$ cat config.mk
export PLATFORM = ihp-sg13g2
export DESIGN_NAME = sram_c_drain
export DESIGN_NICKNAME = d
export VERILOG_FILES = /design/src/rtl/sram_c_drain.sv
export SDC_FILE = /design/constraint.sdc
export NUM_CORES = 1
export LEC_CHECK = 0
export BUFFER_PORTS_ARGS = -buffer_cell sg13g2_buf_2
export CORE_ASPECT_RATIO = 1.1
export CORE_UTILIZATION = 30
export DETAILED_ROUTE_END_ITERATION = 8
export GPL_ROUTABILITY_DRIVEN = 0
export PLACE_DENSITY = 0.57
export SLEW_MARGIN = 40
export SYNTH_ARGS = -nofsm -noshare
export SYNTH_HDL_FRONTEND = slang
export SYNTH_SLANG_ARGS = --single-unit
$ cat constraint.sdc
create_clock -name rpll_clk -period 2.5 [get_ports rpll_clk]
set_clock_uncertainty 0.2 [all_clocks]
set_input_delay 0 -clock rpll_clk [delete_from_list [all_inputs] [get_ports rpll_clk]]
set_output_delay 0 -clock rpll_clk [all_outputs]
set_load 0.02 [all_outputs]
$ cat src/rtl/sram_c_drain.sv
// sram_c_drain: streams len bytes of SRAM C from base_addr out on a valid/ready byte port
module sram_c_drain #(
  parameter int AW     = 10,
  parameter int DW     = 8,
  parameter int FIFO_D = 2
) (
  input  logic          rpll_clk,
  input  logic          rst_n,
  input  logic          start,
  input  logic [AW-1:0] base_addr,
  input  logic [AW:0]   len,
  output logic          busy,
  output logic          done,
  output logic          sram_C_sel,
  output logic [AW-1:0] sram_C_addr,
  input  logic [DW-1:0] sram_C_dout,
  output logic [DW-1:0] m_data,
  output logic          m_valid,
  input  logic          m_ready
);
  localparam int PW = $clog2(FIFO_D);
  localparam logic [PW:0] DEPTH = FIFO_D[PW:0];
  typedef enum logic {S_IDLE, S_RUN} state_t;
  state_t        r_state, w_next;
  logic [AW:0]   r_len, r_issued, r_sent;
  logic [AW-1:0] r_addr;
  logic          r_in_flight, r_done;
  logic [DW-1:0] r_mem [FIFO_D];
  logic [PW-1:0] r_wp, r_rp;
  logic [PW:0]   r_cnt, w_occ;
  logic          w_go, w_pop, w_push, w_issue, w_last;
  // sram_C_addr always presents the next address to read; the SRAM samples it on
  // every edge, and an edge where w_issue holds counts that sample as a read
  assign busy        = r_state == S_RUN;
  assign done        = r_done;
  assign sram_C_sel  = busy;
  assign sram_C_addr = r_addr;
  assign m_valid     = r_cnt != '0;
  assign m_data      = r_mem[r_rp];
  // issue credit counts FIFO entries plus the read whose data lands next edge
  always_comb begin
    w_go    = start && r_state == S_IDLE;
    w_pop   = m_valid && m_ready;
    w_push  = r_in_flight;
    w_occ   = r_cnt + {{PW{1'b0}}, r_in_flight} - {{PW{1'b0}}, w_pop};
    w_issue = r_state == S_RUN && r_issued < r_len && w_occ < DEPTH;
    w_last  = w_pop && r_sent == r_len - 1'b1;
    w_next  = r_state == S_IDLE ? ((w_go && len != '0) ? S_RUN : S_IDLE)
                                : (w_last ? S_IDLE : S_RUN);
  end
  // state register
  always_ff @(posedge rpll_clk or negedge rst_n) begin
    if (!rst_n) r_state <= S_IDLE;
    else        r_state <= w_next;
  end
  // address/issue counters, done pulse and prefetch FIFO
  always_ff @(posedge rpll_clk or negedge rst_n) begin
    if (!rst_n) begin
      r_len       <= '0;
      r_issued    <= '0;
      r_sent      <= '0;
      r_addr      <= '0;
      r_in_flight <= 1'b0;
      r_done      <= 1'b0;
      r_wp        <= '0;
      r_rp        <= '0;
      r_cnt       <= '0;
      for (int i = 0; i < FIFO_D; i++) r_mem[i] <= '0;
    end else begin
      r_done      <= (w_go && len == '0) || (r_state == S_RUN && w_last);
      r_in_flight <= w_issue;
      r_cnt       <= r_cnt + {{PW{1'b0}}, w_push} - {{PW{1'b0}}, w_pop};
      if (w_go && len != '0) begin
        r_addr   <= base_addr;
        r_len    <= len;
        r_issued <= '0;
        r_sent   <= '0;
      end
      if (w_issue) begin
        r_addr   <= r_addr + 1'b1;
        r_issued <= r_issued + 1'b1;
      end
      if (w_push) begin
        r_mem[r_wp] <= sram_C_dout;
        r_wp        <= r_wp + 1'b1;
      end
      if (w_pop) begin
        r_rp   <= r_rp + 1'b1;
        r_sent <= r_sent + 1'b1;
      end
    end
  end
endmodule

==> impl_metrics.json, run 1 <==
{
  "status": "finished with violations",
  "failed_checks": "fanout limit",
  "dieArea_sq_mm": 0.0348,
  "crit_type": "register to register",
  "crit_path_start_kind": "register",
  "rsz0062_at_grt": "no",
  "initial_core_util": 0.309,
  "drive_gt1_frac": 0.143,
  "multi_input_area_sq_mm": 0.00324,
  "critPathTopFamily": "compound AO/OA/AOI/OAI gates",
  "yosysTopAreaCell": "dfrbpq_1",
  "firstDrtPassIters": 4,
  "cp-end-kind": "register",
  "drt-total-wl_microns": 12900,
  "maxCapViolations": 0,
  "seqPwrFrac": 0.481,
  "dpl.cell_count": 453,
  "drc": 0,
  "setup_tns_ns": 0,
  "synthCells": 405,
  "cts-htree-levels": 4,
  "drv_fanout": 1,
  "cp_common_cell": "buf_1",
  "num_tap_cells": 0,
  "slowest_stage": "dfrbpq_1",
  "period_needed_ns": 1.99,
  "io-pin-count": 55,
  "fillers": 1360,
  "synth_area_sq_mm": 0.00689,
  "cts.sinks": 66,
  "ys_warn_count": 1,
  "p_leak_uw": 0.921,
  "synth_nets": 438,
  "finalSetupViolations": 0,
  "portBuffers": 54,
  "finalHoldViolCount": 0,
  "wl_per_cell_microns": 24.8,
  "die_x_microns": 180,
  "pwr-share-clk": 0.471,
  "postCtsResizedCells": 0,
  "antennaDiodeCount": 0,
  "avgSynthCellArea_sq_um": 17.0,
  "regArea_sq_mm": 0.00323,
  "max_stage_delay_ns": 0.24,
  "antenna_found_initial": 0,
  "initialDrtViolationCount": 143,
  "clockRootBuffer": "buf_8",
  "synthFlopType": "dfrbpq_1",
  "avgViaCountPerCell": 6.21,
  "netlist.area_leader.share": 0.469,
  "synthTopCellsByCount": "66 x dfrbpq_1, 42 x mux2_1, 37 x nand2_1",
  "synth.most_common_cell": "dfrbpq_1",
  "switchingPower_uw": 457,
  "p_int_uw": 2440,
  "die_h_microns": 194,
  "power_frac_comb": 0.047,
  "irDropWorstVdd_v": 0.00172,
  "grt_pass1_wl_microns": 20800,
  "worst_pin_slew_ns": 0.500,
  "max_freq_mhz": 503,
  "grt-ovfl-total": 0,
  "synth-seq-area-share": 0.469,
  "final_antenna_net_count": 0,
  "cts_buffer_depth": 2,
  "cp_cell_sequence": "nor2b_1 > mux2_1 > a221oi_1 > nand3_1 > a21o_1 > buf_1 > buf_1 > a22oi_1 > nand3b_1",
  "fp.coreArea_sq_mm": 0.0223,
  "required_ns": 2.47,
  "cp_max_fo": 8,
  "drv_slew": 0,
  "slew_headroom": 0.801,
  "finalCritPeriodShare": 0.795,
  "synth_area_leaders": "dfrbpq_1 47%, mux2_1 11%, nand2_1 3.9%",
  "rows": 41,
  "numCtsBuffers": 17,
  "hpwlAfterDp_microns": 9620,
  "layout.cells.non_filler": 519,
  "swShare": 0.158,
  "power.density_mw_per_mm2": 334,
  "synthToLayoutAreaGrowth_pct": 25.7,
  "cp.arrival_ns": 1.95,
  "num-nets-final": 540,
  "globalRouteTotalUtil": 0.0521,
  "cp_num_buf_inv": 2,
  "grt_max_degree": 17,
  "grt_pass1_vias": 3324,
  "ys_seq_elements": 66,
  "vias": 3225,
  "min_path_type": "primary input to register",
  "synth.distinct_cells": 32,
  "cts_tree": "built",
  "clk_latency_ns": 0.29,
  "clk_pin_slew_ns": 0.03
}
## metrics by stage
step                power [uW]  instance area [sq um]  hold slack (ns)  setup slack [ns]  utilization
floorplan                 1450                   6890           -0.104             0.719            -
global placement          1510                   7270          -0.0185             0.587        0.326
detailed placement        1510                   7270          -0.0172             0.524        0.326
CTS                       2920                   8660           0.0478             0.514        0.388
global route              2970                   8660           0.0486             0.355        0.388
finish                    2890                   8660           0.0640             0.512        0.388
## flip-flops by register name (all words and copies together) (netlist names)
name	cells
r_sent	11
r_rp	1
r_cnt	2
r_len	11
r_in_flight	1
sram_C_addr	10
r_mem	16
done	1
r_issued	11
r_wp	1
busy	1
## repair_timing
action,CTS,global route
endpoints found under the hold margin,64,0
hold buffers,35,0
setup buffers,0,0
## path summary, 6_finish.rpt
check / from / cells past startpoint / slack [ns] / end
max in group asynchronous: rst_n / 5 / 1.28 / r_sent[1]
min in group asynchronous: rst_n / 2 / 0.09 / sram_C_addr[0]
worst min register to register: r_rp / 1 / 0.08 / r_rp
worst max-delay path: r_in_flight / 9 / 0.51 / sram_C_addr[6]
worst max register to register: r_in_flight / 9 / 0.51 / sram_C_addr[6]
worst min-delay path: base_addr[2] / 4 / 0.06 / sram_C_addr[2]
## per-layer routing
layer / vias to the layer above / wire length, microns / global-route usage
Metal1: 1697 / - / -
Metal2: 1460 / 6930 / 0.134
Metal3: 68 / 5530 / 0.0785
Metal4: 0 / 396 / 0.00155
Metal5: - / 0 / 0
## logic make-up after synthesis
group           count (synthesis)  share of synthesized area
flops                          66                      0.469
xor+xnor                       16                     0.0337
compound gates                 77                      0.119
mux                            42                      0.111
simple gates                  152                      0.207
buf+inv                        52                     0.0603
## final cells by class
| class | instances | share of cell area |
|---|---|---|
| multi-input combinational | 287 | 0.374 |
| sequential | 66 | 0.373 |
| timing repair buffer | 117 | 0.146 |
| clock buffer | 17 | 0.0865 |
| inverter | 18 | 0.0113 |
| clock inverter | 14 | 0.00880 |
## power by group through the flow
stage / sequential [uW] / combinational (uW) / clock (uW)
global placement: 1400 / 107 / 0
global route: 1390 / 149 / 1430
CTS: 1390 / 140 / 1390
finish: 1390 / 137 / 1360
floorplan: 1400 / 53.2 / 0
detailed placement: 1400 / 108 / 0
## cells in the final DEF (no fill, tap or decap), drive strengths merged
| cell type | instances |
|---|---|
| a21o | 16 |
| a21oi | 11 |
| a221oi | 5 |
| a22oi | 19 |
| and2 | 6 |
| and3 | 3 |
| and4 | 6 |
| buf | 99 |
| dfrbpq | 66 |
| dlygate4sd3 | 35 |
| inv | 32 |
| mux2 | 42 |
| nand2 | 38 |
| nand2b | 19 |
| nand3 | 17 |
| nand3b | 8 |
| nand4 | 12 |
| nor2 | 11 |
| nor2b | 8 |
| nor3 | 5 |
| nor4 | 5 |
| o21ai | 26 |
| or2 | 9 |
| or3 | 3 |
| or4 | 2 |
| xnor2 | 11 |
| xor2 | 5 |
## worst min-delay path: cells and delay by family
| family | cells | cell delay (ns) |
|---|---|---|
| AND/OR/NAND/NOR | 2 | 0.08 |
| buffers and inverters | 2 | 0.41 |
Note: power is estimated with default switching activity, not from simulation.
==> inputs of run 2 (changes only) <==
--- a/config.mk
+++ b/config.mk
@@ -5,6 +5,7 @@
 export SDC_FILE = /design/constraint.sdc
 export NUM_CORES = 1
 export LEC_CHECK = 0
+export ABC_AREA = 1
 export BUFFER_PORTS_ARGS = -buffer_cell sg13g2_buf_2
 export CORE_ASPECT_RATIO = 1.1
 export CORE_UTILIZATION = 30
==> constraint.sdc (replaced) <==
create_clock -name rpll_clk -period 2.1 [get_ports rpll_clk]
set_clock_uncertainty 0.2 [all_clocks]
set_input_delay 0 -clock rpll_clk [delete_from_list [all_inputs] [get_ports rpll_clk]]
set_output_delay 0 -clock rpll_clk [all_outputs]
set_load 0.02 [all_outputs]
==> run 2 against run 1 <==
The run still ends with fanout limit unresolved. Sequential power is 89% higher. Power is 110% higher. Fmax is 4.9% higher. Via count is 3.4% higher. Flip-flop and latch count stayed put. Critical path depth is 4 higher. Global-route usage is 0.35 points higher. Combinational power grew to 13 times the previous value. Highest routed layer unchanged.
==> impl_metrics.json, run 2 <==
{
  "portBuffers": 54,
  "power_frac_comb": 0.298,
  "max_freq_mhz": 528,
  "yosysTopAreaCell": "dfrbpq_1",
  "synth_nets": 497,
  "wl_per_cell_microns": 22.1,
  "slew_headroom": 0.891,
  "finalSetupViolations": 0,
  "grt_pass1_vias": 3466,
  "avgSynthCellArea_sq_um": 14.4,
  "final_cell_mix": "126 x nand2_1, 66 x inv_1, 66 x dfrbpq_1",
  "seqPwrFrac": 0.434,
  "cp_cell_sequence": "inv_2 > nand2b_1 > and2_1 > nand2_2 > o21ai_1 > nand2_1 > xor2_1 > nor4_2 > buf_1 > buf_1 > nand3_1 > nand2_1 > nand2_1",
  "synth-simple-area-share": 0.272,
  "hpwlAfterDp_microns": 9970,
  "antennaDiodeCount": 0,
  "switchingPower_uw": 1730,
  "vias": 3335,
  "num-nets-final": 617,
  "synth_xor_area_frac": 0.0676,
  "synth.distinct_cells": 24,
  "crit_type": "register to register",
  "maxCapViolations": 0,
  "hold_depth": 1,
  "slowest_stage": "buf_1",
  "failed_checks": "fanout limit",
  "finalHoldViolCount": 0,
  "netlist.area_leader.share": 0.485,
  "drv_slew": 0,
  "crit_path_start_kind": "register",
  "endpoint": "sram_C_addr[9]",
  "drive_gt1_frac": 0.141,
  "rsz0062_at_grt": "no",
  "cp.arrival_ns": 1.86,
  "fp.coreArea_sq_mm": 0.0214,
  "synth-compound-area-share": 0.0762,
  "swShare": 0.285,
  "die_h_microns": 191,
  "synthTopCellsByCount": "126 x nand2_1, 66 x dfrbpq_1, 52 x inv_1",
  "pwr-share-clk": 0.268,
  "die_x_microns": 177,
  "cts-htree-levels": 4,
  "globalRouteTotalUtil": 0.0556,
  "critPathTopFamily": "simple AND/OR/NAND/NOR gates",
  "avgViaCountPerCell": 5.60,
  "largest_reg_flops": 16,
  "p_leak_uw": 0.853,
  "dieArea_sq_mm": 0.0339,
  "synth_comb_area_leader": "simple AND/OR/NAND/NOR gates",
  "cts.sinks": 66,
  "cts_setup_buffers": 0,
  "rows": 40,
  "synthToLayoutAreaGrowth_pct": 29.4,
  "drt-total-wl_microns": 13200,
  "synthFlopType": "dfrbpq_1",
  "cts_tree": "built",
  "numCtsBuffers": 17,
  "cp-end-kind": "register",
  "metal3WireLength_microns": 5540,
  "clk_pin_slew_ns": 0.03,
  "grt-ovfl-total": 0,
  "cts_buffer_depth": 2,
  "place_area_sq_mm": 0.00727,
  "synth-seq-area-share": 0.485,
  "layout.cells.non_filler": 596,
  "dpl.cell_count": 533,
  "initial_core_util": 0.311,
  "synth.most_common_cell": "nand2_1",
  "grt_pass1_wl_microns": 21900,
  "firstDrtPassIters": 4,
  "drc": 0,
  "cp_max_fo": 8,
  "synth_mux_area_frac": 0.0300,
  "final_common_cell": "nand2_1",
  "r2r_start": "r_cnt[0]",
  "r2r_cells": 13,
  "synth_area_leaders": "dfrbpq_1 49%, nand2_1 14%, nand3_1 5.9%",
  "ys_warn_count": 1,
  "antenna_found_initial": 0,
  "worst_pin_slew_ns": 0.273,
  "clockRootBuffer": "buf_8",
  "drv_fanout": 1,
  "irDropWorstVdd_v": 0.0217,
  "wl_metal2_microns": 7240,
  "io-pin-count": 55,
  "metal4_length_microns": 391,
  "min_path_type": "register to register",
  "final_area_sq_mm": 0.00862,
  "routed.top_layer": "Metal4",
  "crit_start": "r_cnt[0]",
  "num_tap_cells": 0,
  "power.density_mw_per_mm2": 703,
  "max_stage_delay_ns": 0.22,
  "cp_num_buf_inv": 3,
  "final_antenna_net_count": 0,
  "clk_latency_ns": 0.29,
  "p_int_uw": 4330,
  "postCtsResizedCells": 0,
  "ctsHoldBuffers": 32,
  "top_register": "r_mem",
  "setup_tns_ns": 0,
  "period_needed_ns": 1.90,
  "grt_max_degree": 17,
  "initialDrtViolationCount": 173,
  "r2r_slack_ns": 0.20,
  "worstReg2RegEnd": "sram_C_addr[9]",
  "cp_common_cell": "nand2_1",
  "synth_area_sq_mm": 0.00666,
  "status": "finished with violations",
  "ys_seq_elements": 66,
  "synthCells": 464,
  "crit_cells": 13,
  "finalCritPeriodShare": 0.902,
  "required_ns": 2.07
}
==> run 2: cell type report <==
type,instances,area (sq um)
clock buffers,17,749
clock inverters,14,76.2
fillers,1355,12800
inverters,55,305
multi-input cells,324,2970
flip-flops and latches,66,3230
repair buffers,120,1280
==> run 2: logic make-up after synthesis <==
logic type                count (synthesis)
DFF                                      66
and+or+nand+nor                         227
buffers and inverters                    74
muxes                                    11
AOI/OAI and AO/OA                        55
xor gates and xnor gates                 31
==> run 2: per-stage QoR <==
step / power [uW] / hold slack (ns) / setup slack, ns / util
2_1_floorplan: 3840 / -0.103 / 0.484 / -
3_3_place_gp: 4380 / -0.00612 / 0.306 / 0.339
3_5_place_dp: 4420 / -0.00675 / 0.245 / 0.339
4_1_cts: 6100 / 0.0603 / 0.206 / 0.402
5_1_grt: 6420 / 0.0756 / 0.00989 / 0.402
6_report: 6060 / 0.0701 / 0.205 / 0.402
==> run 2: worst min path at each step <==
stage | slack [ns] | to | startpoint
floorplan | -0.10 | busy | rst_n
global placement | -0.006 | r_len[3] | len[3]
detailed placement | -0.007 | r_len[5] | len[5]
CTS | 0.06 | r_mem[11] | sram_C_dout[3]
global route | 0.08 | r_len[6] | len[6]
finish | 0.07 | r_rp | r_rp
==> run 2: power groups by stage <==
stage / Clock (uW) / Sequential, uW / Combinational, uW
after floorplan: 0 / 2630 / 1220
after global placement: 0 / 2640 / 1740
after detailed placement: 0 / 2650 / 1770
after CTS: 1650 / 2630 / 1820
after global routing: 1710 / 2680 / 2030
final: 1630 / 2630 / 1800
==> run 2: routing by layer <==
metal	vias up	global-route usage
Metal1	1793	-
Metal2	1482	0.144
Metal3	60	0.0826
Metal4	0	0.00252
Metal5	-	0
==> inputs of run 3 (changes only) <==
--- a/config.mk
+++ b/config.mk
@@ -12,6 +12,7 @@
 export DETAILED_ROUTE_END_ITERATION = 8
 export GPL_ROUTABILITY_DRIVEN = 0
 export PLACE_DENSITY = 0.57
+export REMOVE_ABC_BUFFERS = 1
 export SLEW_MARGIN = 40
 export SYNTH_ARGS = -nofsm -noshare
 export SYNTH_HDL_FRONTEND = slang
==> run 3 against run 2 <==
The run still ends with fanout limit unresolved. Worst hold slack lost 0.0020 ns. Worst setup slack gained 0.10 ns. Combinational power shrank 3%. Wire length shrank 1.0%. Largest cell class unchanged. Largest power group unchanged.
==> impl_metrics.json, run 3 (synthesis gave the netlist of run 2 again) <==
{
  "fp.coreArea_sq_mm": 0.0214,
  "irDropWorstVdd_v": 0.0137,
  "num_tap_cells": 0,
  "finalSetupViolations": 0,
  "drt-total-wl_microns": 13000,
  "final_core_util": 0.403,
  "cts-htree-levels": 4,
  "crit_path_start_kind": "register",
  "finalCritPeriodShare": 0.854,
  "initial_core_util": 0.311,
  "final_common_cell": "nand2_1",
  "rows": 40,
  "wl_per_cell_microns": 21.8,
  "antennaDiodeCount": 0,
  "drv_slew": 0,
  "avgViaCountPerCell": 5.59,
  "failed_checks": "fanout limit",
  "io-pin-count": 55,
  "dpl.cell_count": 535,
  "grt_pass1_wl_microns": 21100,
  "top_register": "r_mem",
  "layout.cells.non_filler": 599,
  "clockRootBuffer": "buf_8",
  "cp-end-kind": "register",
  "firstDrtPassIters": 4,
  "cts_setup_buffers": 0,
  "crit_type": "register to register",
  "num-nets-final": 620,
  "grt_max_degree": 17,
  "worst_pin_slew_ns": 0.306,
  "status": "finished with violations",
  "cp_max_fo": 8,
  "postCtsResizedCells": 0,
  "hold_depth": 4,
  "min_path_type": "primary input to register",
  "die_h_microns": 191,
  "maxCapViolations": 0,
  "cp.arrival_ns": 1.76,
  "setup_tns_ns": 0,
  "clk_latency_ns": 0.29,
  "final_antenna_net_count": 0,
  "cts_tree": "built",
  "dieArea_sq_mm": 0.0339,
  "max_stage_delay_ns": 0.21,
  "period_needed_ns": 1.79,
  "grt_pass1_vias": 3325,
  "final_cell_mix": "126 x nand2_1, 66 x inv_1, 66 x dfrbpq_1",
  "cp_cell_sequence": "inv_1 > nand2_1 > nand2_1 > nand2_1 > nand2_1 > nand2_1 > nand2_1 > nand2_1 > nand2_1 > nand2_1 > nand2_1 > nand2_1 > nand2_1 > buf_1 > buf_1 > nand3_1 > nand2_1 > nand2_1",
  "largest_reg_flops": 16,
  "rsz0062_at_grt": "no",
  "hold-worst-slack_ns": 0.0681,
  "antenna_found_initial": 0,
  "grt-ovfl-total": 0,
  "required_ns": 2.07,
  "drv_fanout": 1,
  "max_freq_mhz": 558,
  "die_x_microns": 177,
  "initialDrtViolationCount": 141,
  "portBuffers": 54,
  "cts_buffer_depth": 2,
  "cts.sinks": 66,
  "r2r_cells": 18,
  "cp_common_cell": "nand2_1",
  "drive_gt1_frac": 0.134,
  "hpwlAfterDp_microns": 10000,
  "slew_headroom": 0.878,
  "drc": 0,
  "power.density_mw_per_mm2": 698,
  "vias": 3348,
  "finalHoldViolCount": 0,
  "numCtsBuffers": 17,
  "synthToLayoutAreaGrowth_pct": 29.5,
  "globalRouteTotalUtil": 0.0542,
  "slowest_stage": "buf_1",
  "p_leak_uw": 0.855,
  "clk_pin_slew_ns": 0.03
}
[run 3: worst max-delay path: cells and delay by family, from the launching register on]
kind / cells / cell delay (ns)
buffers and inverters: 3 / 0.47
flip-flops: 1 / 0.19
AND/OR/NAND/NOR: 15 / 0.83
[run 3: path summary, 6_finish.rpt]
kind,start,endpoint,slack [ns]
min in group asynchronous,rst_n,r_len[9],0.10
max in group asynchronous,rst_n,r_len[0],1.04
max,r_issued[0],sram_C_addr[6],0.31
max reg2reg,r_issued[0],sram_C_addr[6],0.31
min,len[2],r_len[2],0.07
min reg2reg,r_rp,r_rp,0.07
[run 3: cell type report]
class | count | area, sq um
Clock buffer | 17 | 749
Sequential cell | 66 | 3230
Timing Repair Buffer | 123 | 1290
Clock inverter | 14 | 76.2
Fill cell | 1340 | 12800
Inverter | 55 | 305
Multi-Input combinational cell | 324 | 2970
[run 3: power by group]
group	switching, uW	internal [uW]
Clock	478	1160
Sequential	227	2400
Combinational	1000	748
[run 3: metrics by stage]
stage / power, uW / instance area [sq um] / worst slack, ns
after global placement: 4310 / 7260 / 0.333
after floorplan: 3780 / 6510 / -0.0746
final: 6020 / 8630 / 0.307
after detailed placement: 4350 / 7260 / 0.304
after CTS: 6060 / 8630 / 0.282
after global routing: 6360 / 8630 / 0.115
[run 3: routing by layer]
metal   track usage  vias up  wire [microns]
Metal1            -     1799               -
Metal5            0        -               0
Metal4            0        0             216
Metal3       0.0822       52            5520
Metal2        0.141     1497            7310
[run 3: repair_timing]
action,CTS,global route
setup endpoints to repair,0,0
hold endpoints to repair,59,0
hold buffers,33,0
